--- src/rtl/pipe_pkg.sv ---
// Shared types for the pipeline hazard unit: per-stage destination tag and
// the EX operand forward-select encoding.
package pipe_pkg;

  localparam logic [1:0] RESULT_SRC_LOAD = 2'b01;

  // Shadow tag kept for each of the E, M and W stages
  typedef struct packed {
    logic       reg_write;
    logic       is_load;
    logic [4:0] rd;
    logic [4:0] rs1;
    logic [4:0] rs2;
  } hz_tag_t;

  typedef enum logic [1:0] {
    FWD_RF = 2'b00,
    FWD_W  = 2'b01,
    FWD_M  = 2'b10
  } fwd_sel_t;

  localparam hz_tag_t HZ_BUBBLE = '0;

endpackage

--- src/rtl/hazard_fwd_sel.sv ---
// Forward select for one EX operand: picks the youngest older writer of rs.
module hazard_fwd_sel
  import pipe_pkg::*;
(
  input  logic [4:0] rs,
  input  logic       m_we,
  input  logic [4:0] m_rd,
  input  logic       w_we,
  input  logic [4:0] w_rd,
  output fwd_sel_t   sel
);

  // M is younger than W, so it wins; x0 is never a forward source
  always_comb begin
    sel = FWD_RF;
    if (m_we && (m_rd != 5'd0) && (m_rd == rs))
      sel = FWD_M;
    else if (w_we && (w_rd != 5'd0) && (w_rd == rs))
      sel = FWD_W;
  end

endmodule

--- src/rtl/hazard_ctrl.sv ---
// Hazard unit: load-use stall, branch flush, mem-wait freeze, EX forwarding
// and a sticky watchdog on long data-memory waits.
module hazard_ctrl
  import pipe_pkg::*;
#(
  parameter int         MAX_WAIT = 16,
  parameter logic [1:0] LOAD_SRC = RESULT_SRC_LOAD
) (
  input  logic       clk,
  input  logic       rst_n,
  input  logic [4:0] rs1_d,
  input  logic [4:0] rs2_d,
  input  logic [4:0] rd_d,
  input  logic       reg_write_d,
  input  logic [1:0] result_src_d,
  input  logic       pc_src_e,
  input  logic       mem_ready_m,
  output logic       stall_f,
  output logic       stall_d,
  output logic       flush_d,
  output logic       flush_e,
  output logic       freeze,
  output logic [1:0] forward_a_e,
  output logic [1:0] forward_b_e,
  output logic       wait_timeout
);

  localparam int         NUM_OPS = 2;
  localparam logic [7:0] MAX_W8  = 8'(MAX_WAIT);

  hz_tag_t tag_d, tag_e, tag_m, tag_w;
  logic    mem_wait, load_use, flush_e_raw;
  logic [7:0] wait_cnt, wait_inc;

  logic [NUM_OPS-1:0][4:0] rs_e;
  fwd_sel_t [NUM_OPS-1:0]  fwd_sel;

  assign tag_d = '{reg_write: reg_write_d,
                   is_load:   (result_src_d == LOAD_SRC),
                   rd:        rd_d,
                   rs1:       rs1_d,
                   rs2:       rs2_d};

  assign mem_wait = ~mem_ready_m;
  assign load_use = tag_e.is_load && tag_e.reg_write && (tag_e.rd != 5'd0) &&
                    ((tag_e.rd == rs1_d) || (tag_e.rd == rs2_d));
  // Memory wait wins: EX is frozen, so a pending redirect re-presents later
  assign flush_e_raw = (load_use || pc_src_e) && !mem_wait;

  // Outputs are forced quiet while reset is held
  always_comb begin
    stall_f     = 1'b0;
    stall_d     = 1'b0;
    flush_d     = 1'b0;
    flush_e     = 1'b0;
    freeze      = 1'b0;
    forward_a_e = FWD_RF;
    forward_b_e = FWD_RF;
    if (rst_n) begin
      stall_f     = load_use || mem_wait;
      stall_d     = load_use || mem_wait;
      flush_d     = pc_src_e && !mem_wait;
      flush_e     = flush_e_raw;
      freeze      = mem_wait;
      forward_a_e = fwd_sel[0];
      forward_b_e = fwd_sel[1];
    end
  end

  // Shadow tag shift register; holds entirely while memory stalls
  always_ff @(posedge clk or negedge rst_n) begin
    if (!rst_n) begin
      tag_e <= HZ_BUBBLE;
      tag_m <= HZ_BUBBLE;
      tag_w <= HZ_BUBBLE;
    end else if (!mem_wait) begin
      tag_w <= tag_m;
      tag_m <= tag_e;
      tag_e <= flush_e_raw ? HZ_BUBBLE : tag_d;
    end
  end

  assign rs_e = {tag_e.rs2, tag_e.rs1};

  genvar gi;
  generate
    for (gi = 0; gi < NUM_OPS; gi++) begin : g_fwd
      hazard_fwd_sel u_fwd (
        .rs   (rs_e[gi]),
        .m_we (tag_m.reg_write),
        .m_rd (tag_m.rd),
        .w_we (tag_w.reg_write),
        .w_rd (tag_w.rd),
        .sel  (fwd_sel[gi])
      );
    end
  endgenerate

  // Saturating increment; wrap to 0 at 0xFF never matches a legal MAX_WAIT
  assign wait_inc = wait_cnt + 8'd1;

  // Watchdog: count consecutive wait cycles, latch timeout until reset
  always_ff @(posedge clk or negedge rst_n) begin
    if (!rst_n) begin
      wait_cnt     <= 8'd0;
      wait_timeout <= 1'b0;
    end else if (mem_wait) begin
      if (wait_cnt != 8'hFF) wait_cnt <= wait_inc;
      if (wait_inc == MAX_W8) wait_timeout <= 1'b1;
    end else begin
      wait_cnt <= 8'd0;
    end
  end

  // Tag fields that only matter in other stages
  logic unused_tag_bits;
  assign unused_tag_bits = ^{tag_m.is_load, tag_m.rs1, tag_m.rs2,
                             tag_w.is_load, tag_w.rs1, tag_w.rs2};

endmodule

--- config.mk ---
export PLATFORM = ihp-sg13g2
export DESIGN_NAME = hazard_ctrl
export DESIGN_NICKNAME = d
export VERILOG_FILES = /design/src/rtl/pipe_pkg.sv /design/src/rtl/hazard_fwd_sel.sv /design/src/rtl/hazard_ctrl.sv
export SDC_FILE = /design/constraint.sdc
export NUM_CORES = 1
export LEC_CHECK = 0
export ABC_AREA = 1
export BUFFER_PORTS_ARGS = -buffer_cell sg13g2_buf_2
export CELL_PAD_IN_SITES_DETAIL_PLACEMENT = 1
export CELL_PAD_IN_SITES_GLOBAL_PLACEMENT = 1
export CORE_ASPECT_RATIO = 0.5
export CORE_UTILIZATION = 40
export DETAILED_ROUTE_END_ITERATION = 8
export PLACE_DENSITY_LB_ADDON = 0.1
export RECOVER_POWER = 100
export SLEW_MARGIN = 20
export SYNTH_ARGS = -nofsm -noshare
export SYNTH_HDL_FRONTEND = slang
export SYNTH_SLANG_ARGS = --single-unit
export TNS_END_PERCENT = 50
--- constraint.sdc ---
create_clock -name clk -period 1.2 [get_ports clk]
set_input_delay 0.12 -clock clk [delete_from_list [all_inputs] [get_ports clk]]
set_output_delay 0.12 -clock clk [all_outputs]
set_load 0.01 [all_outputs]
**After elaboration in Yosys (flattened, before gate mapping)**

Cells that the tools add are included.

- Add/sub/neg operators: 1
- Eq/ne operators: 9
- Muxes and demuxes: 13
- Bitwise gates (word level): 1
- Reductions and logical operators: 19

Operators by type and width:

| cell | count |
|---|---|
| 5-bit equality test | 6 |
| 17-bit two-way mux | 1 |
| 8-bit two-way mux | 2 |
| 5-bit nonzero test | 3 |
| 1-bit logical AND | 11 |
| 8-bit by 1-bit adder with 8-bit output (second input constant) | 1 |
| 8-bit by 5-bit equality test with 1-bit output (second input constant) | 1 |
| 2-bit two-way mux | 4 |
| 8-bit inequality test (second input constant) | 1 |
| 1-bit two-way mux | 6 |
| 1-bit logical OR | 3 |
| 2-bit by 1-bit equality test with 1-bit output (second input constant) | 1 |
| 2-bit AND reduction | 1 |
| 2-bit nonzero test | 1 |
| 1-bit inverter | 1 |

- Register bits after elaboration: 38
- Input bits: 22
- Output and inout bits: 10
- Logic and storage cells: 54

**Depth between registers and ports, before layout**

Gate-level depths: netlist of the first run.

- Depth after elaboration: 6
- Gate-level depth with buffers: 10
- Gate-level depth less buffers: 10

**Hierarchy**

Synthesis of the first run repeated with hierarchy kept, for this count alone.

- Cells, all modules: 302
- Area, all modules: 4151.3 µm²

Modules (own cells, without submodules):

| module | instances | cells an instance | area each (µm²) | sequential area each (µm²) |
|---|---|---|---|---|
| hazard_ctrl | 1 | 216 | 3425.6 | 1861.6 |
| hazard_fwd_sel | 2 | 43 | 362.9 | 0.0 |

**Least setup slack after synthesis of the first run**

Ideal clock, no wire load.

- Path kind: register to output
- From: register tag_e[13] (netlist bit)
- To: output stall_f
- Arrival time: 0.993 ns
- Required time: 1.080 ns
- Setup slack: 0.087 ns
- Cell stages (with the launch flop): 10
- Buffers on the path: 2
- Cells stage by stage: dfrbpq_1 xnor2_1 nand2_1 nor2_1 nand2_1 nand2_1 nand2_2 buf_2 a21oi_1 buf_1

- Word-level cells in the longest chain between the ends: 5
- Elaborated cells on any way between the ends: 8
- Classes of those cells: 2 x eq/ne; 1 x mux; 5 x reduce/logical

Ends and longest elaborated chain:

| what | RTL line | RTL |
|---|---|---|
| start, declared | hazard_ctrl.sv:31 | `hz_tag_t tag_d, tag_e, tag_m, tag_w;` |
| start signal, assigned | hazard_ctrl.sv:79 | `tag_e <= flush_e_raw ? HZ_BUBBLE : tag_d;` |
| 5-bit equality test / 5-bit nonzero test (equally long branches) | hazard_ctrl.sv:46, hazard_ctrl.sv:45 |  |
| 1-bit logical OR / 1-bit logical AND (equally long branches) | hazard_ctrl.sv:46, hazard_ctrl.sv:45 |  |
| 1-bit logical AND (*) | hazard_ctrl.sv:45 | `assign load_use = tag_e.is_load && tag_e.reg_write && (tag_e.rd != 5'd0) &&` |
| 1-bit logical OR (*) | -- |  |
| 1-bit two-way mux (*) | -- |  |
| end, declared | hazard_ctrl.sv:18 | `output logic stall_f,` |

Mark *: on every way between the ends. The rest lies on a longest branch, timed or not.

**Worst setup path in the final report of the first run**

- From: register tag_e[10] (netlist bit)
- To: output stall_d

- Word-level cells in the longest chain between the ends: 5
- Elaborated cells on any way between the ends: 8
- Classes of those cells: 2 x eq/ne; 1 x mux; 5 x reduce/logical

Ends and longest elaborated chain:

| what | RTL line | RTL |
|---|---|---|
| 5-bit equality test / 5-bit nonzero test (equally long branches) | hazard_ctrl.sv:46, hazard_ctrl.sv:45 |  |
| 1-bit logical OR / 1-bit logical AND (equally long branches) | hazard_ctrl.sv:46, hazard_ctrl.sv:45 |  |
| 1-bit logical AND (*) | hazard_ctrl.sv:45 |  |
| 1-bit logical OR (*) | hazard_ctrl.sv:61 | `stall_d = load_use \|\| mem_wait;` |
| 1-bit two-way mux (*) | hazard_ctrl.sv:59 | `if (rst_n) begin` |
| end, declared | hazard_ctrl.sv:19 | `output logic stall_d,` |

Marks and branches as above.

==> results of run 1 <==
==> cell usage after synthesis (all sizes together) <==
cell type and instances:
nand2 73, dfrbpq 38, inv 33, nand3 22, xnor2 18, o21ai 17
nor2 13, xor2 12, a21oi 10, buf 10, nor3 8, and2 2
mux2 2, nand4 2, nor4 2, a21o 1, nor2b 1
==> state kept, by name, summed over array words and instances, names as in the netlist <==
register / cells
rs_e: 10
tag_e: 7
tag_m: 6
tag_w: 6
wait_cnt: 8
wait_timeout: 1
==> worst min-delay path: cells and delay by family <==
family | cells | cell delay (ns)
buffers and inverters | 1 | 0.05
AND/OR/NAND/NOR | 3 | 0.14
==> what timing repair did <==
item / CTS / global route
endpoints found under the setup margin: 6 / 20
cloned: 0 / 0
hold buffers: 0 / 0
pin swaps: 0 / 12
resized for setup: 7 / 24
setup buffers: 4 / 12
==> cells by family (layout without fill, tap and decap cells) <==
family | after synthesis | count (layout) | share of synthesized area, %
and+or+nand+nor | 123 | 123 | 25.8
buffers and inverters | 43 | 119 | 6.80
DFF | 38 | 38 | 48.4
xor gates and xnor gates | 30 | 30 | 11.3
AOI/OAI and AO/OA | 28 | 28 | 6.70
muxes | 2 | 2 | 0.944
==> worst paths after layout <==
kind                                           end               startpoint  cells after the start
max                                        stall_d    tag_e[10]$_DFFE_PN0P_                      8
max in group asynchronous      rs_e[7]$_DFFE_PN0P_                    rst_n                      3
min in group asynchronous    tag_w[13]$_DFFE_PN0P_                    rst_n                      1
max reg2reg                wait_cnt[2]$_DFFE_PN0P_  wait_cnt[0]$_DFFE_PN0P_                     11
min reg2reg                wait_cnt[0]$_DFFE_PN0P_  wait_cnt[0]$_DFFE_PN0P_                      1
min                          tag_e[15]$_DFFE_PN0P_          result_src_d[1]                      4
==> layer usage <==
| layer | up-vias | global-route usage, % | routed length, µm |
|---|---|---|---|
| Metal3 | 22 | 10.8 | 3830 |
| Metal1 | 1011 | - | - |
| Metal2 | 854 | 14.7 | 4230 |
| Metal5 | - | 0 | 0 |
| Metal4 | 0 | 0 | 142 |
==> stage by stage <==
step | area [µm²] | TNS, ns | hold WS (ns) | util [%] | total power, mW
2_1_floorplan | 3840 | 0 | 0.217 | - | 2.07
3_3_place_gp | 4250 | 0 | 0.277 | 47.8 | 2.19
3_5_place_dp | 4250 | 0 | 0.284 | 47.9 | 2.20
4_1_cts | 4450 | -0.0611 | 0.103 | 50.1 | 2.79
5_1_grt | 4600 | -1.18 | 0.0968 | 51.8 | 2.94
6_report | 4600 | -0.0721 | 0.116 | 51.8 | 2.81
==> area by class of cell <==
cell class	instances	area, µm²
inverter	33	201
fill	628	4280
multi-input combinational	183	1770
clock buffer	9	131
clock inverter	2	10.9
timing repair buffer	75	601
sequential	38	1890
==> power groups by stage <==
stage	registers, mW	clock network [mW]	logic (mW)
6_report	1.90	0.580	0.330
5_1_grt	1.91	0.661	0.371
2_1_floorplan	1.88	0	0.189
3_3_place_gp	1.90	0	0.288
4_1_cts	1.89	0.596	0.308
3_5_place_dp	1.90	0	0.298
==> results.cfg, run 1 <==
[critical_path]
crit_path_start_kind = flip-flop
path_cells = xnor2_1 -> nand2_1 -> nor2_1 -> nand2_1 -> nand2_2 -> nand2_2 -> a21oi_2 -> buf_2
worstPathRequired_ns = 1.08
worst_path_largest_cell_delay_ns = 0.21
crit_fanout = 4
ff2ff_setup_slack_ns = 0.03
crit_buf_inv = 1
worst-endpoint-arrival_ns = 1.11
endpoint_kind = output port
path_delay_family = simple AND/OR/NAND/NOR gates
slowest_stage = dfrbpq_2
crit_type = flip-flop to output port

[clock_network]
clk_latency_ns = 0.23
cts_buffers = 9
cts_tree = done
htree_levels = 3
clk_transition_reported_paths_ns = 0.04
cts.sinks = 38
clk_path_buf_depth = 2
cts-root-buf = buf_4

[placed_design]
io_buffers = 31
gp_congestion = 0.485
hpwl_um = 6280
dp_worst_setup_slack_ns = 0.0598
dp.cells = 313

[timing]
timing.clock.skew_ns = 0.00658
maxSlewViolCount = 0
drv_fanout = 0
setup_slack_ns = -0.0321
finalSetupViolCount = 3
hold_viol = 0
maxSlewHeadroom_pct = 90.0
worst_pin_slew_ns = 0.251
fmax_mhz = 812
min_period_over_period_pct = 103
rsz0062_at_grt = yes
finalCriticalPeriod_ns = 1.23

[pwr]
p_int_mw = 2.26
p_seq_share_pct = 67.6
switching_share_pct = 19.3
p_sw_mw = 0.542
p_leak_nw = 258
ir_drop_uv = 9540
pwr-share-comb_pct = 11.7
clockPowerShare_pct = 20.7
power_density_nw_per_um2 = 610

[worst_hold_path]
hold_path_class = input pin to flip-flop

[global_routing]
grt_max_degree = 9
grt_pass1_vias = 2101
overflow = 0
grt_usage_pct = 6.25
grt_pass1_wl_um = 12800
antenna_found_initial = 0

[finish]
final_layout_size_suffix_gt1_share_pct = 21.8
diodes = 0
final_cells = 340
nNetsFinal = 362
area_growth_pct = 19.7
final_common_cell = nand2_1
final_cell_mix = nand2_1, buf_1, buf_2

[yosys]
yosysTopAreaCell = dfrbpq_1
synthDominantCellAreaShare_pct = 48.4
yosysWarningCount = 1
avgSynthCellArea_um2 = 14.6
syn-num-nets = 286
postSynthRegisterBits = 38
syn_inst = 264
netlist_top_cells_area = dfrbpq_1, nand2_1, xnor2_1, nand3_1, xor2_1
ys_seq_area_share_pct = 48.4
ys_types = 21
synth_area_um2 = 3840

[floorplanning]
initial_core_util_pct = 43.3
num_rows = 17
die_w_um = 174
num_io_pins = 32
tap_cells = 0
die_area_um2 = 18100
core-area_um2 = 8880
fp.dieH_um = 104

[detailed_routing]
routed_wl_um = 8210
drc = 0
firstDrtPassIters = 4
drt-vias-per-instance = 5.55
wl_per_cell_um = 24.1
ant_nets = 0
via_count = 1887
drt_iter0_drc = 84

[outcome]
status = finished with violations
failed_checks = setup timing

[run]
max_cap_viol_count = 0
Power figures use the tool's default switching activity.
==> inputs of run 2 (changes only) <==
--- a/config.mk
+++ b/config.mk
@@ -14,6 +14,7 @@
 export DETAILED_ROUTE_END_ITERATION = 8
 export PLACE_DENSITY_LB_ADDON = 0.1
 export RECOVER_POWER = 100
+export SETUP_SLACK_MARGIN = 0.02
 export SLEW_MARGIN = 20
 export SYNTH_ARGS = -nofsm -noshare
 export SYNTH_HDL_FRONTEND = slang
==> results.cfg, run 2 (synthesized netlist as in run 1, its figures left out) <==
[timing]
setup_slack_ns = -0.0185
maxSlewHeadroom_pct = 90.3
drv_fanout = 0
worst_pin_slew_ns = 0.244
finalSetupViolCount = 2
rsz0062_at_grt = yes
fmax_mhz = 821
min_period_over_period_pct = 102
finalCriticalPeriod_ns = 1.22
timing.clock.skew_ns = 0.00614
hold_ws_ns = 0.114
hold_viol = 0
maxSlewViolCount = 0

[pwr]
p_int_mw = 2.27
pwr-share-comb_pct = 12.0
ir_drop_uv = 9540
p_leak_nw = 256
clockPowerShare_pct = 20.6
p_seq_share_pct = 67.4
p_sw_mw = 0.546
power_density_nw_per_um2 = 605
switching_share_pct = 19.4

[finish]
nNetsFinal = 369
nFillCells = 623
final_cell_mix = nand2_1, buf_1, buf_2
largest_reg_flops = 10
diodes = 0
final_common_cell = nand2_1
finish.instance_area_um2 = 4660
final_layout_size_suffix_gt1_share_pct = 22.2
seqCellArea_um2 = 1900
multiInputGateArea_um2 = 1770
final_cells = 347
area_growth_pct = 21.1

[clock_network]
clk_transition_reported_paths_ns = 0.04
clk_latency_ns = 0.22
cts_buffers = 9
cts_hold_buf = 0
htree_levels = 3
cts.sinks = 38
clk_path_buf_depth = 2
cts_tree = done
cts-root-buf = buf_4

[global_routing]
metal4_usage_pct = 0
grt_pass1_vias = 2113
grt_usage_pct = 6.35
grt_most_used_layer = Metal2
antenna_found_initial = 0
grt_max_degree = 9
overflow = 0
grt_use_metal3_pct = 10.7
use_metal2_pct = 15.2
grt_pass1_wl_um = 13000

[floorplanning]
fp.dieH_um = 104
initial_core_util_pct = 43.3
tap_cells = 0
num_io_pins = 32
core-area_um2 = 8880
die_w_um = 174
die_area_um2 = 18100
num_rows = 17

[detailed_routing]
ant_nets = 0
metal3_length_um = 3810
via_count = 1906
firstDrtPassIters = 4
drc = 0
routed_wl_um = 8330
drt-vias-per-instance = 5.49
wl_per_cell_um = 24.0
wl_metal2_um = 4370
dr_wl_metal4_um = 157
drt_iter0_drc = 65

[critical_path]
crit_fanout = 5
worst_path_largest_cell_delay_ns = 0.22
crit_buf_inv = 1
slowest_stage = dfrbpq_2
crit_path_start_kind = flip-flop
ff2ff_setup_slack_ns = 0.03
path_cells = xnor2_1 -> nand2_1 -> nor2_1 -> nand2_1 -> nand2_2 -> nand2_2 -> a21oi_2 -> buf_2
endpoint_kind = output port
crit_type = flip-flop to output port
startpoint = tag_e[11]$_DFFE_PN0P_
regToRegStartpoint = wait_cnt[0]$_DFFE_PN0P_
worst-endpoint-arrival_ns = 1.10
path_delay_family = simple AND/OR/NAND/NOR gates
worstPathRequired_ns = 1.08

[placed_design]
dp_worst_setup_slack_ns = 0.0598
gp_congestion = 0.485
dpl-instance-area_um2 = 4250
hpwl_um = 6280
io_buffers = 31
dp.cells = 313

[run]
max_cap_viol_count = 0

[worst_hold_path]
hold_path_class = input pin to flip-flop
min_from = result_src_d[1]

[outcome]
status = finished with violations
failed_checks = setup timing
## run 2: cell count changes in the layout (fill, tap and decap cells not counted)
| cell | previous run | this run |
|---|---|---|
| nor3_2 | 3 | 2 |
| nand2_2 | 5 | 6 |
| buf_2 | 31 | 30 |
| nand2_1 | 68 | 67 |
| dfrbpq_1 | 22 | 19 |
| nor2_1 | 12 | 11 |
| buf_1 | 44 | 52 |
| nor2_2 | 1 | 2 |
| nor3_1 | 5 | 6 |
| dfrbpq_2 | 16 | 19 |
## run 2: worst reg2reg max path, stage delays in order (launching register included)
cell,delay (ns)
dfrbpq_2,0.20
nand2_2,0.06
nor2b_1,0.11
nand2_1,0.10
inv_2,0.05
nand2_2,0.06
nor2_2,0.09
nand2_2,0.06
inv_2,0.04
nand3_1,0.08
buf_2,0.12
o21ai_1,0.05
## run 2: through the flow
step | utilization, % | power, mW | setup TNS [ns]
global route | 52.4 | 2.94 | -0.878
global placement | 47.8 | 2.19 | 0
floorplan | - | 2.07 | 0
detailed placement | 47.9 | 2.20 | 0
finish | 52.4 | 2.82 | -0.0328
CTS | 50.5 | 2.80 | -0.00975
## run 2: final timing paths
check / end / depth (start not counted)
worst max-delay path: stall_d / 8
min in group asynchronous: tag_w[13]$_DFFE_PN0P_ / 1
worst min-delay path: tag_e[15]$_DFFE_PN0P_ / 4
max in group asynchronous: rs_e[7]$_DFFE_PN0P_ / 3
worst max register to register: wait_cnt[2]$_DFFE_PN0P_ / 11
worst min register to register: wait_timeout$_DFFE_PN0P_ / 1
## run 2: layout make-up
class	count	area share, %
inverter	33	4.33
sequential	38	40.7
multi-input combinational	183	38.0
clock inverter	2	0.234
clock buffer	9	2.81
timing repair buffer	82	14.0
## run 2: power by group through the flow
stage	Sequential (mW)	Clock, mW	Combinational, mW
floorplan	1.88	0	0.189
global placement	1.90	0	0.288
detailed placement	1.90	0	0.298
CTS	1.89	0.596	0.314
global route	1.91	0.655	0.380
finish	1.90	0.582	0.338
## run 2: what timing repair did
action / in CTS / in global routing
pin swaps: 5 / 15
resized for setup: 14 / 21
endpoints found under the setup margin: 7 / 20
cloned: 0 / 0
endpoints found under the hold margin: 0 / 0
setup buffers: 6 / 17
## run 2: per-layer routing
metal / part of all wire (%) / vias up
Metal2: 52 / 848
Metal5: 0 / -
Metal1: - / 1026
Metal3: 46 / 32
Metal4: 1.9 / 0
==> inputs of run 3 (changes only) <==
--- a/config.mk
+++ b/config.mk
@@ -10,6 +10,7 @@
 export CELL_PAD_IN_SITES_DETAIL_PLACEMENT = 1
 export CELL_PAD_IN_SITES_GLOBAL_PLACEMENT = 1
 export CORE_ASPECT_RATIO = 0.5
+export CORE_MARGIN = 20
 export CORE_UTILIZATION = 40
 export DETAILED_ROUTE_END_ITERATION = 8
 export PLACE_DENSITY_LB_ADDON = 0.1
==> results.cfg, run 3 (synthesized netlist as in run 1, its figures left out) <==
[outcome]
status = finished with violations
failed_checks = setup timing

[global_routing]
grt_max_degree = 9
grt_pass1_wl_um = 12900
grt_usage_pct = 5.87
antenna_found_initial = 0
overflow = 0
grt_pass1_vias = 2107

[finish]
finish.instance_area_um2 = 4710
largest_reg_flops = 10
final_cells = 342
final_cell_mix = nand2_1, buf_2, buf_1
nFillCells = 640
area_growth_pct = 22.6
final_layout_size_suffix_gt1_share_pct = 28.9
nNetsFinal = 364
diodes = 0
final_common_cell = nand2_1

[floorplanning]
tap_cells = 0
num_io_pins = 32
die_w_um = 179
die_area_um2 = 19500
core-area_um2 = 8880
fp.dieH_um = 109
num_rows = 17
initial_core_util_pct = 43.3

[critical_path]
endpoint_kind = output port
crit_fanout = 5
ff2ff_setup_slack_ns = 0.05
worst_path_largest_cell_delay_ns = 0.20
crit_path_start_kind = flip-flop
path_cells = buf_4 -> xor2_1 -> nor2_2 -> nand2_1 -> nand2_2 -> nand2_2 -> a21oi_2 -> buf_2
path_delay_family = simple AND/OR/NAND/NOR gates
regToRegStartpoint = tag_e[11]$_DFFE_PN0P_
cp-endpoint = stall_d
crit_buf_inv = 2
r2r_cells = 10
r2r-end = rs_e[7]$_DFFE_PN0P_
crit_cells = 8
worstPathRequired_ns = 1.08
crit_type = flip-flop to output port
cp_common_cell = nand2_2
startpoint = tag_e[11]$_DFFE_PN0P_
worst-endpoint-arrival_ns = 1.09
slowest_stage = dfrbpq_2

[timing]
hold_ws_ns = 0.104
finalCriticalPeriod_ns = 1.21
min_period_over_period_pct = 101
timing.clock.skew_ns = 0.00314
drv_fanout = 0
setup_tns_ns = -0.0269
rsz0062_at_grt = yes
maxSlewViolCount = 0
hold_viol = 0
maxSlewHeadroom_pct = 92.7
finalSetupViolCount = 3
worst_pin_slew_ns = 0.183
setup_slack_ns = -0.0138
fmax_mhz = 824

[clock_network]
cts_tree = done
cts-root-buf = buf_4
clk_transition_reported_paths_ns = 0.04
clk_path_buf_depth = 2
clk_latency_ns = 0.23
cts.sinks = 38
cts_hold_buf = 0
cts_buffers = 9
htree_levels = 3

[pwr]
power_mw = 2.84
p_leak_nw = 249
ir_drop_uv = 6660
power_density_nw_per_um2 = 603

[run]
max_cap_viol_count = 0

[detailed_routing]
ant_nets = 0
firstDrtPassIters = 4
routed_wl_um = 8310
drc = 0
drt-vias-per-instance = 5.55
drt_iter0_drc = 58
wl_per_cell_um = 24.3
via_count = 1899

[worst_hold_path]
hold_path_class = input pin to flip-flop

[placed_design]
io_buffers = 31
hpwl_um = 6180
dp.cells = 309
dpl-instance-area_um2 = 4250
gp_congestion = 0.502
## run 3: worst min-delay path by stage
stage	from	end	slack [ns]	depth (start not counted)
after global placement	wait_timeout$_DFFE_PN0P_	wait_timeout$_DFFE_PN0P_	0.27	1
after detailed placement	wait_timeout$_DFFE_PN0P_	wait_timeout$_DFFE_PN0P_	0.28	1
after CTS	result_src_d[1]	tag_e[15]$_DFFE_PN0P_	0.10	4
after floorplan	rst_n	rs_e[0]$_DFFE_PN0P_	0.22	0
final	result_src_d[1]	tag_e[15]$_DFFE_PN0P_	0.10	4
after global routing	result_src_d[1]	tag_e[15]$_DFFE_PN0P_	0.11	4
## run 3: tightest hold or removal path: stages
cell	delay, ns
buf_2	0.05
nor3_1	0.04
nand3_1	0.04
nand2_1	0.04
## run 3: layer usage
| metal | GRT usage (%) | vias up | wire length, µm |
|---|---|---|---|
| Metal5 | 0 | - | 0 |
| Metal4 | 0 | 0 | 49 |
| Metal1 | - | 1018 | - |
| Metal3 | 10.4 | 12 | 3830 |
| Metal2 | 13.4 | 869 | 4430 |
## run 3: power breakdown
part	switching [mW]	internal (mW)
clock network	0.296	0.280
registers	0.0653	1.83
logic	0.193	0.172
## run 3: timing repair
item,in CTS,in global routing
pin swaps,3,10
gates cloned,0,0
endpoints found under the setup margin,7,27
setup buffers,7,15
resized for setup,19,25
endpoints found under the hold margin,0,0
## run 3: through the flow
| stage | util (%) | worst slack (ns) |
|---|---|---|
| detailed placement | 47.9 | 0.0624 |
| CTS | 50.7 | -0.0134 |
| global route | 53.0 | -0.100 |
| floorplan | - | 0.0867 |
| finish | 53.0 | -0.0138 |
| global placement | 47.9 | 0.0858 |
## run 3: area by class of cell
cell class	count	area, µm²	share of cell area [%]
Timing Repair Buffer	77	679	14.4
Clock buffer	9	131	2.77
Multi-Input combinational cell	183	1790	37.9
Clock inverter	2	10.9	0.231
Inverter	33	210	4.47
Sequential cell	38	1900	40.2
